$ cat src/rtl/scoreboard_slot_ctrl.sv
// scoreboard_slot_ctrl: per-slot K/G/P status codes feeding the 16-slot prefix network.
module scoreboard_slot_ctrl #(
    parameter int NSLOT = 16,
    parameter int ID_W  = 4
) (
    input  logic                 clk,
    input  logic                 rst,
    input  logic                 alloc_valid,
    output logic                 alloc_ready,
    output logic [ID_W-1:0]      alloc_id,
    input  logic                 cmpl_valid,
    input  logic [ID_W-1:0]      cmpl_id,
    input  logic                 ret_valid,
    input  logic [ID_W-1:0]      ret_id,
    input  logic                 flush,
    output logic [2*NSLOT-1:0]   r_bus,
    output logic [ID_W:0]        count,
    output logic                 full,
    output logic                 empty,
    output logic                 err
);
    localparam logic [1:0] K = 2'b00;
    localparam logic [1:0] P = 2'b01;
    localparam logic [1:0] G = 2'b10;

    logic [NSLOT-1:0][1:0] slot_q, slot_d;
    logic [ID_W:0]         count_q, count_d;
    logic                  err_q, err_d;
    logic                  any_free, grant, cmpl_ok, ret_ok;

    always_comb begin
        alloc_id = '0;
        any_free = 1'b0;
        for (int i = NSLOT - 1; i >= 0; i--) begin
            if (slot_q[i] == K) begin
                alloc_id = ID_W'(i);
                any_free = 1'b1;
            end
        end
    end

    assign alloc_ready = any_free & ~flush;
    assign grant       = alloc_valid & alloc_ready;
    assign cmpl_ok     = cmpl_valid & (slot_q[cmpl_id] == P);
    assign ret_ok      = ret_valid & (slot_q[ret_id] == G);

    // A legal alloc targets a K slot, so it never collides with a legal cmpl or ret.
    always_comb begin
        slot_d  = slot_q;
        count_d = flush ? '0 : count_q + (ID_W+1)'(grant) - (ID_W+1)'(ret_ok);
        err_d   = err_q | (~flush & ((cmpl_valid & ~cmpl_ok) | (ret_valid & ~ret_ok)));
        if (flush) begin
            slot_d = '0;
        end else begin
            if (grant)   slot_d[alloc_id] = P;
            if (cmpl_ok) slot_d[cmpl_id]  = G;
            if (ret_ok)  slot_d[ret_id]   = K;
        end
    end

    always_ff @(posedge clk or posedge rst) begin
        if (rst) begin
            slot_q  <= '0;
            count_q <= '0;
            err_q   <= 1'b0;
        end else begin
            slot_q  <= slot_d;
            count_q <= count_d;
            err_q   <= err_d;
        end
    end

    assign r_bus = slot_q;
    assign count = count_q;
    assign full  = count_q == (ID_W+1)'(NSLOT);
    assign empty = count_q == '0;
    assign err   = err_q;
endmodule
$ cat config.mk
export PLATFORM = ihp-sg13g2
export DESIGN_NAME = scoreboard_slot_ctrl
export DESIGN_NICKNAME = d
export VERILOG_FILES = /design/src/rtl/scoreboard_slot_ctrl.sv
export SDC_FILE = /design/constraint.sdc
export NUM_CORES = 1
export LEC_CHECK = 0
export BUFFER_PORTS_ARGS = -buffer_cell sg13g2_buf_4
export CAP_MARGIN = 0
export CORE_MARGIN = 17
export CORE_UTILIZATION = 52
export DETAILED_ROUTE_END_ITERATION = 12
export GPL_ROUTABILITY_DRIVEN = 0
export PLACE_DENSITY = 0.84
export RECOVER_POWER = 50
export SLEW_MARGIN = 0
export SYNTH_ARGS = -nofsm -noshare
export SYNTH_HDL_FRONTEND = slang
export SYNTH_SLANG_ARGS = --single-unit
$ cat constraint.sdc
create_clock -name clk -period 1.16 [get_ports clk]
set_input_delay 0 -clock clk [delete_from_list [all_inputs] [get_ports clk]]
set_output_delay 0 -clock clk [all_outputs]
set_load 0.005 [all_outputs]
==> metrics.md, run 1 <==
| Metric | Value |
|---|---|
| Cells after synthesis | 318 |
| Clock Tree Buf Depth | 2 |
| Status | complete, but fails checks |
| Vias/cell | 6.57 |
| Pwr Density | 378 nW/µm² |
| Crit path DAT | 1.50 ns |
| Initial antenna violation count | 0 |
| DR pass1 iterations | 5 |
| Clk Latency, worst-skew pair | 0.23 ns |
| Relative slew slack | 85.7% |
| Multi-input combinational cell area | 3110 µm² |
| Pre-CTS WS | -0.214 ns |
| Pins over their fanout limit | 0 |
| GRT Metal3 Usage | 17.7% |
| Synthesis-to-layout area growth | 49.7% |
| Worst Skew | 0.00790 ns |
| Nets | 557 |
| Vias after detailed routing | 3,596 |
| Die area | 17,700 µm² |
| Final WL | 15,600 µm |
| Final period util | 120% |
| Peak fanout along the critical path | 6 |
| Synth unique cells | 34 |
| Post-DRT Antenna Nets | 0 |
| Share of cells above drive strength 1 | 34.6% |
| CP required | 1.26 ns |
| Part of the Yosys area used for sequential elements | 36.5% |
| Util after Layout | 82.1% |
| Max Clk Rate | 0.716 GHz |
| P_leak | 177 nW |
| Buffers on Ports | 58 |
| Total GRT Usage | 11.6% |
| Final Hold Fails | 0 |
| Tmin final | 1.40 ns |
| CP endpoint kind | flip-flop |
| Chip Height | 133 µm |
| Max Slew Vio Count | 0 |
| Max-cap violation count | 0 |
| Worst VDD drop | 3470 µV |
| Gr ovfl total | 0 |
| Vias in the first global route | 3,403 |
| Final setup viols | 43 |
| Most Used Layer, Global Route | Metal2 |
| N_taps | 0 |
| Fillers | 338 |
| Diodes inserted | 0 |
| Grt Metal4 use | 0.692% |
| Most frequent cells in the layout | buf_1 (141), buf_4 (65), dfrbpq_2 (27), nor2_1 (22), inv_1 (21) |
| Yosys reg bits | 38 |
| Global-route wire length before repair | 22,800 µm |
| Crit start category | flip-flop |
| Yosys warning count | 1 |
| Syn nets | 332 |
| Total CTS buffers | 9 |
| Final worst slack | -0.237 ns |
| CTS tree | built |
| Worst-path clk slew | 0.05 ns |
| RSZ-0062 raised after global routing | yes |
| Initial Utilization | 54.8% |
| Largest net degree at the start of global routing | 9 |
| Core ar. | 9300 µm² |
| Mean post-synth cell area | 16.0 µm² |
| DR DRC count | 0 |
| Worst setup path class | flip-flop to flip-flop |
| Worst-margin pin slew | 0.358 ns |
| Final HPWL DP | 11,200 µm |
| Metal2 Resource Use GR | 29.4% |
| Top-level port count | 59 |
| Mapped cell area | 5100 µm² |
| H-tree lvl count | 3 |
| Failing checks | setup timing |
| Wire per inst | 28.5 µm |
| Row cnt | 25 |
| Initial DRC Count | 385 |
| Hold Slack | 0.0201 ns |
| Die width | 133 µm |
| Hold Crit Class | input port to flip-flop |
| Most common cell after layout, fill and taps aside | buf_1 |
| Clk root buf | buf_4 |
| Clock Sink Count | 38 |
| Register Area | 1910 µm² |
==> sequential cells by signal (all words and copies together), names as in the netlist <==
| register | flops |
|---|---|
| r_bus | 32 |
| count | 5 |
| err | 1 |
==> routing by layer <==
metal,wire length [µm],part of all wire (%)
Metal5,130,0.83
Metal4,1790,12
Metal3,6550,42
Metal2,7130,46
==> where the power goes <==
group	switching, mW	internal, mW
Clock	0.329	0.328
Combinational	0.201	0.232
Sequential	0.0106	1.79
Total	0.541	2.35
==> layout make-up <==
cell class / instances / area share (%)
multi-input combinational: 245 / 40.7
timing repair buffer: 228 / 30.5
sequential: 38 / 25.0
clock buffer: 13 / 2.09
inverter: 21 / 1.55
clock inverter: 2 / 0.143
==> metrics by stage <==
| step | cells | instance area (µm²) | setup TNS (ns) | total power [mW] |
|---|---|---|---|---|
| 6_report | 547 | 7630 | -7.42 | 2.89 |
| 5_1_grt | 547 | 7630 | -10.55 | 2.98 |
| 4_1_cts | 530 | 7400 | -5.09 | 2.85 |
| 3_5_place_dp | 499 | 6900 | -4.89 | 2.18 |
| 3_3_place_gp | 499 | 6900 | -3.58 | 2.17 |
| 2_1_floorplan | 318 | 5180 | -0.169 | 2.04 |
==> cell families after synthesis <==
logic type	Yosys count	synth area share (%)
muxes	25	14.5
AOI/OAI and AO/OA	72	14.5
buffers and inverters	35	6.76
and+or+nand+nor	142	26.0
DFF	38	36.5
xor gates and xnor gates	6	1.71
==> timing repair <==
| action | 4_1_cts | 5_1_grt |
|---|---|---|
| gates resized for setup | 42 | 26 |
| hold buffers | 2 | 0 |
| gates cloned | 0 | 0 |
| pin swaps | 28 | 24 |
| setup endpoints to repair | 43 | 43 |
| hold endpoints to repair | 2 | 0 |
| setup buffers | 16 | 25 |
==> worst max-delay path, stage by stage (launching register included) <==
cell and delay, ns:
dfrbpq_2 0.21, buf_2 0.08, mux4_1 0.21, mux2_1 0.14, nand3b_1 0.17, nor2_2 0.12, buf_8 0.11, a21oi_2 0.06
a21oi_2 0.07, nor2b_1 0.10
==> Yosys cell counts <==
cell	instances	share of area, %
nand3_1	8	1.4
a221oi_1	11	3.1
nor2_2	3	0.64
nor4_2	4	1.7
nand2b_1	8	1.4
and4_1	2	0.57
o21ai_1	13	2.3
nor2b_2	2	0.50
nor3_1	7	1.2
dfrbpq_1	38	37
nand4_1	2	0.43
xnor2_1	6	1.7
or3_1	3	0.75
a22oi_1	6	1.3
mux2_1	7	2.5
and2_1	8	1.4
nor4_1	1	0.21
mux2_2	4	1.6
buf_2	3	0.53
buf_4	2	0.57
nand2_1	20	2.8
buf_16	2	1.8
nand3b_1	9	2.2
a21o_1	3	0.75
inv_1	21	2.2
and3_1	3	0.75
buf_1	5	0.71
a21oi_2	1	0.28
nor2_1	34	4.8
buf_8	2	0.93
mux4_1	14	10
a21oi_1	38	6.8
or2_1	14	2.5
nor2b_1	14	2.5
==> worst paths after layout <==
path	start	endpoint	slack, ns	depth (start not counted)
max	r_bus[31]	r_bus[27]	-0.24	9
min	cmpl_id[3]	r_bus[23]	0.02	3
max reg2reg	r_bus[31]	r_bus[27]	-0.24	9
min reg2reg	err	err	0.32	2
max in group asynchronous	rst	err	0.58	3
min in group asynchronous	rst	r_bus[12]	0.25	2
(Power assumes the default switching activity.)
==> inputs of run 2 (changes only) <==
==> constraint.sdc (replaced) <==
create_clock -name clk -period 1.2 [get_ports clk]
set_input_delay 0 -clock clk [delete_from_list [all_inputs] [get_ports clk]]
set_output_delay 0 -clock clk [all_outputs]
set_load 0.005 [all_outputs]
==> metrics.md, run 2 (synthesis results as in run 1) <==
| Metric | Value |
|---|---|
| Pre-CTS WS | -0.143 ns (+0.0711 ns) |
| Most frequent cells in the layout | buf_1 (129), buf_4 (64), dfrbpq_2 (28), buf_2 (24), nor2_1 (22) |
| GRT Metal3 Usage | 17.5% (-0.16 points) |
| Max Clk Rate | 0.717 GHz (+0.19%) |
| Largest net degree at the start of global routing | 9 (unchanged) |
| Worst VDD drop | 6380 µV (+84%) |
| Pwr Density | 373 nW/µm² (-1.5%) |
| DR DRC count | 0 (unchanged) |
| Worst-path clk slew | 0.05 ns (about the same) |
| Vias/cell | 6.58 (+0.10%) |
| P_leak | 176 nW (-0.33%) |
| Clk Latency, worst-skew pair | 0.24 ns (about the same) |
| Vias after detailed routing | 3,547 (-1.4%) |
| Vias in the first global route | 3,430 (+0.79%) |
| Metal2 Resource Use GR | 31.6% (+2.2 points) |
| Relative slew slack | 87.8% (+2.1 points) |
| Initial Utilization | 54.8% (unchanged) |
| Post-DRT Antenna Nets | 0 (unchanged) |
| Nets | 548 (-1.6%) |
| FF-to-FF End | r_bus[14] |
| Die area | 17,700 µm² (unchanged) |
| Tmin final | 1.39 ns (-0.00259 ns) |
| CP required | 1.29 ns (+0.03 ns) |
| R2R depth | 8 (-1) |
| Max FFs per register | 32 (unchanged) |
| CP max stage cell | dfrbpq_2 |
| Most Used Layer, Global Route | Metal2 |
| Global-route wire length before repair | 24,100 µm (+5.7%) |
| Crit path DAT | 1.49 ns (about the same) |
| Chip Height | 133 µm (unchanged) |
| Diodes inserted | 0 (unchanged) |
| Hold Crit Class | input port to flip-flop |
| Total CTS buffers | 9 (unchanged) |
| Share of cells above drive strength 1 | 35.8% (+1.3 points) |
| CP endpoint | r_bus[14] |
| Max Slew Vio Count | 0 (unchanged) |
| Top-level port count | 59 (unchanged) |
| Crit-path leading delay family | compound AO/OA/AOI/OAI gates |
| CP Launch Point | r_bus[29] |
| Synthesis-to-layout area growth | 48.5% |
| N_taps | 0 (unchanged) |
| Core ar. | 9300 µm² (unchanged) |
| Peak fanout along the critical path | 4 (-2) |
| Buffers on Ports | 58 (unchanged) |
| RSZ-0062 raised after global routing | yes |
| Crit start category | flip-flop |
| Worst-margin pin slew | 0.307 ns (-0.0514 ns) |
| Clk root buf | buf_4 |
| Final period util | 116% (-4.2 points) |
| CP peak stage delay | 0.21 ns (about the same) |
| CP endpoint kind | flip-flop |
| Grt Metal4 use | 1.94% (+1.3 points) |
| Final Hold Fails | 0 (unchanged) |
| Failing checks | setup timing |
| Final worst slack | -0.194 ns (+0.0426 ns) |
| H-tree lvl count | 3 (unchanged) |
| Clock Tree Buf Depth | 2 (unchanged) |
| Max-cap violation count | 0 (unchanged) |
| Util after Layout | 81.4% (-0.64 points) |
| R2R setup slack | -0.19 ns (+0.04 ns) |
| Total stage count of the critical path | 8 (-1) |
| Total GRT Usage | 12.3% (+0.70 points) |
| Worst setup path class | flip-flop to flip-flop |
| Wire per inst | 30.2 µm (+5.9%) |
| Final setup viols | 42 (-2.3%) |
| DR pass1 iterations | 5 (unchanged) |
| Initial DRC Count | 336 (-13%) |
| Hold Slack | 0.0670 ns (+0.0468 ns) |
| Worst Skew | 0.0112 ns (+0.00327 ns) |
| Reg2Reg Launch Point | r_bus[29] |
| Clock Sink Count | 38 (unchanged) |
| Buf/Inv on CP | 1 (-1) |
| Crit-path cells | or2_1, a221oi_1, o21ai_1, a21o_1, a21o_1, inv_2, nand3b_1, a221oi_1 |
| Row cnt | 25 (unchanged) |
| CTS tree | built |
| Most common cell after layout, fill and taps aside | buf_1 |
| Fillers | 353 (+4.4%) |
| Initial antenna violation count | 0 (unchanged) |
| Final WL | 16,300 µm (+4.3%) |
| Gr ovfl total | 0 (unchanged) |
| Die width | 133 µm (unchanged) |
| Final HPWL DP | 11,300 µm (+1.5%) |
| Pins over their fanout limit | 0 (unchanged) |
| Status | complete, but fails checks |
==> run 2: cell count changes in the layout (fill, tap and decap cells not counted), moves of 2 or more <==
cell | before | now
buf_1 | 141 | 129
buf_2 | 19 | 24
a21oi_1 | 19 | 21
a21oi_2 | 20 | 18
nand2_1 | 12 | 14
nand2_2 | 8 | 6
==> run 2: layout make-up <==
type / count / area (µm²) / area share (%)
multi-input combinational: 245 / 3100 / 41.0
sequential: 38 / 1910 / 25.3
clock inverter: 2 / 10.9 / 0.144
timing repair buffer: 219 / 2260 / 29.9
clock buffer: 14 / 167 / 2.20
inverter: 21 / 118 / 1.56
==> run 2: timing repair <==
action / 4_1_cts / 5_1_grt
setup buffers: 18 / 12
gates resized for setup: 65 / 17
hold endpoints to repair: 1 / 0
hold buffers: 2 / 0
pin swaps: 39 / 9
setup endpoints to repair: 42 / 43
==> run 2: worst min-delay path: cells and delay by family <==
family / cells / cell delay (ns)
buffers and inverters: 2 / 0.20
AND/OR/NAND/NOR: 1 / 0.06
==> run 2: report_power, final <==
| part | internal, mW | switching [mW] | total, mW |
|---|---|---|---|
| Combinational | 0.213 | 0.194 | 0.408 |
| Clock | 0.327 | 0.348 | 0.675 |
| Sequential | 1.72 | 0.0133 | 1.74 |
| Total | 2.27 | 0.556 | 2.82 |
==> run 2: worst min-delay path by stage <==
stage | from | endpoint | slack, ns | depth (start not counted)
floorplan | flush | r_bus[24] | 0.13 | 3
global placement | cmpl_valid | err | 0.22 | 3
detailed placement | cmpl_valid | err | 0.23 | 3
CTS | flush | count[1] | 0.06 | 3
global route | flush | count[4] | 0.06 | 3
finish | flush | count[2] | 0.07 | 3
==> run 2: through the flow <==
stage / instance area, µm² / total power [mW] / cells / setup TNS (ns)
after global routing: 7570 / 2.91 / 539 / -7.48
after detailed placement: 6800 / 2.11 / 493 / -3.35
after floorplan: 5150 / 1.97 / 318 / -0.0130
final: 7570 / 2.82 / 539 / -5.00
after global placement: 6800 / 2.10 / 493 / -2.52
after CTS: 7400 / 2.79 / 528 / -2.63
==> run 2: layer usage <==
metal	part of all wire [%]	routed length [µm]	vias up
Metal1	-	-	1619
Metal2	48	7820	1645
Metal3	41	6710	279
Metal4	10	1710	4
Metal5	0.23	38	-
==> inputs of run 3 (changes only) <==
--- a/config.mk
+++ b/config.mk
@@ -7,11 +7,10 @@
 export LEC_CHECK = 0
 export BUFFER_PORTS_ARGS = -buffer_cell sg13g2_buf_4
 export CAP_MARGIN = 0
-export CORE_MARGIN = 17
 export CORE_UTILIZATION = 52
 export DETAILED_ROUTE_END_ITERATION = 12
 export GPL_ROUTABILITY_DRIVEN = 0
-export PLACE_DENSITY = 0.84
+export PLACE_DENSITY = 0.79
 export RECOVER_POWER = 50
 export SLEW_MARGIN = 0
 export SYNTH_ARGS = -nofsm -noshare
==> metrics.md, run 3 (synthesis results as in run 1) <==
| Metric | Value |
|---|---|
| CP endpoint kind | flip-flop |
| Initial Utilization | 54.8% (unchanged) |
| Initial antenna violation count | 0 (unchanged) |
| Nets | 553 (+0.91%) |
| Total stage count of the critical path | 7 (-1) |
| Max FFs per register | 32 (unchanged) |
| CTS tree | built |
| Crit start category | flip-flop |
| Most frequent cells in the layout | buf_1 (129), buf_4 (66), dfrbpq_2 (28), a21oi_2 (23), buf_2 (21) |
| Largest net degree at the start of global routing | 9 (unchanged) |
| Initial DRC Count | 471 (+40%) |
| Status | complete, but fails checks |
| Hold Crit Class | input port to flip-flop |
| RSZ-0062 raised after global routing | yes |
| Clock Sink Count | 38 (unchanged) |
| CP Launch Point | r_bus[21] |
| Max-cap violation count | 0 (unchanged) |
| Post-DRT Antenna Nets | 0 (unchanged) |
| Worst VDD drop | 4780 µV (-25%) |
| Die width | 134 µm (+0.75%) |
| Vias/cell | 6.58 (about the same) |
| Crit-path cells | mux2_2, mux4_1, buf_2, nor3_2, nand3_1, buf_4, a221oi_1 |
| Relative slew slack | 86.7% (-1.1 points) |
| Worst Skew | 0.00654 ns (-0.00463 ns) |
| Pwr Density | 363 nW/µm² (-2.5%) |
| Row cnt | 25 (unchanged) |
| Final Hold Fails | 0 (unchanged) |
| Synthesis-to-layout area growth | 52.1% |
| Max Clk Rate | 0.716 GHz (-0.18%) |
| Worst-margin pin slew | 0.334 ns (+0.0269 ns) |
| Placed Cells | 485 (-1.6%) |
| Vias after detailed routing | 3,573 (+0.73%) |
| DR pass1 iterations | 5 (unchanged) |
| Worst-path clk slew | 0.04 ns (about the same) |
| Final worst slack | -0.197 ns (-0.00250 ns) |
| Top-level port count | 59 (unchanged) |
| Worst setup path class | flip-flop to flip-flop |
| Final WL | 16,300 µm (about the same) |
| Total GRT Usage | 11.8% (-0.44 points) |
| Crit path DAT | 1.48 ns (about the same) |
| Die area | 18,000 µm² (+1.5%) |
| Most common cell after layout, fill and taps aside | buf_1 |
| P_leak | 175 nW (-0.79%) |
| Buf/Inv on CP | 2 (+1) |
| Max Slew Vio Count | 0 (unchanged) |
| Final period util | 116% (+0.21 points) |
| Gr ovfl total | 0 (unchanged) |
| Global-route wire length before repair | 23,300 µm (-3.1%) |
| Wire per inst | 30.0 µm (-0.79%) |
| Clk root buf | buf_4 |
| Hold Slack | 0.0706 ns (+0.00366 ns) |
| Pins over their fanout limit | 0 (unchanged) |
| R2R setup slack | -0.20 ns (about the same) |
| Tot Pwr | 2.82 mW (-0.14%) |
| Core ar. | 9300 µm² (unchanged) |
| FF-to-FF End | r_bus[23] |
| R2R depth | 7 (-1) |
| CP required | 1.29 ns (about the same) |
| Buffers on Ports | 58 (unchanged) |
| Vias in the first global route | 3,376 (-1.6%) |
| Tmin final | 1.40 ns (+0.00250 ns) |
| Crit-path leading delay family | multiplexers |
| Reg2Reg Launch Point | r_bus[21] |
| CP peak stage delay | 0.22 ns (about the same) |
| H-tree lvl count | 3 (unchanged) |
| Peak fanout along the critical path | 6 (+2) |
| Share of cells above drive strength 1 | 39.0% (+3.2 points) |
| Clk Latency, worst-skew pair | 0.23 ns (about the same) |
| Diodes inserted | 0 (unchanged) |
| Util after Layout | 83.4% (+2.0 points) |
| N_taps | 0 (unchanged) |
| Final HPWL DP | 11,400 µm (+0.17%) |
| Clock Tree Buf Depth | 2 (unchanged) |
| CP max stage cell | dfrbpq_2 |
| Total CTS buffers | 9 (unchanged) |
| Final setup viols | 42 (unchanged) |
| DR DRC count | 0 (unchanged) |
| Failing checks | setup timing |
| Chip Height | 134 µm (+0.75%) |
| Fin cells | 543 (+0.74%) |
| CP endpoint | r_bus[23] |
run 3: worst min-delay path by stage:
stage | startpoint | to | slack, ns | depth (start not counted)
global placement | cmpl_valid | err | 0.23 | 3
finish | ret_id[3] | r_bus[15] | 0.07 | 3
CTS | ret_id[2] | r_bus[19] | 0.04 | 3
detailed placement | cmpl_valid | err | 0.23 | 3
global route | ret_id[2] | r_bus[19] | 0.05 | 3
floorplan | flush | r_bus[24] | 0.13 | 3
run 3: metal layers:
| metal | up-vias | wire length [µm] | GRT usage (%) | part of all wire [%] |
|---|---|---|---|---|
| Metal1 | 1629 | - | - | - |
| Metal2 | 1659 | 7670 | 29.4 | 47 |
| Metal3 | 272 | 6820 | 18.1 | 42 |
| Metal4 | 13 | 1660 | 1.33 | 10 |
| Metal5 | - | 118 | 0 | 0.73 |
run 3: layout make-up:
class,count,area [µm²]
Clock buffer,13,160
Timing Repair Buffer,224,2380
Clock inverter,2,10.9
Inverter,21,123
Multi-Input combinational cell,245,3170
Sequential cell,38,1910
Fill cell,318,1550
run 3: worst min-delay path: cells and delay by family:
kind | cells | cell delay [ns]
and+or+nand+nor | 1 | 0.09
buffers and inverters | 1 | 0.08
AOI/OAI and AO/OA | 1 | 0.07
run 3: what timing repair did:
action | in CTS | in global routing
setup buffers | 27 | 22
setup endpoints to repair | 43 | 43
cloned | 0 | 0
hold buffers | 3 | 0
gates resized for setup | 65 | 43
pin swaps | 37 | 38
endpoints found under the hold margin | 2 | 0
run 3: report_power, final:
part	switching, mW	internal (mW)
sequential	0.0128	1.73
combinational	0.201	0.226
clock	0.334	0.318
run 3: through the flow:
step,setup WS (ns),cell area [µm²],TNS (ns)
after floorplan,-0.00927,5150,-0.0130
after global placement,-0.113,6730,-2.68
after detailed placement,-0.171,6730,-3.94
after CTS,-0.124,7400,-2.72
after global routing,-0.249,7750,-7.78
final,-0.197,7750,-5.32
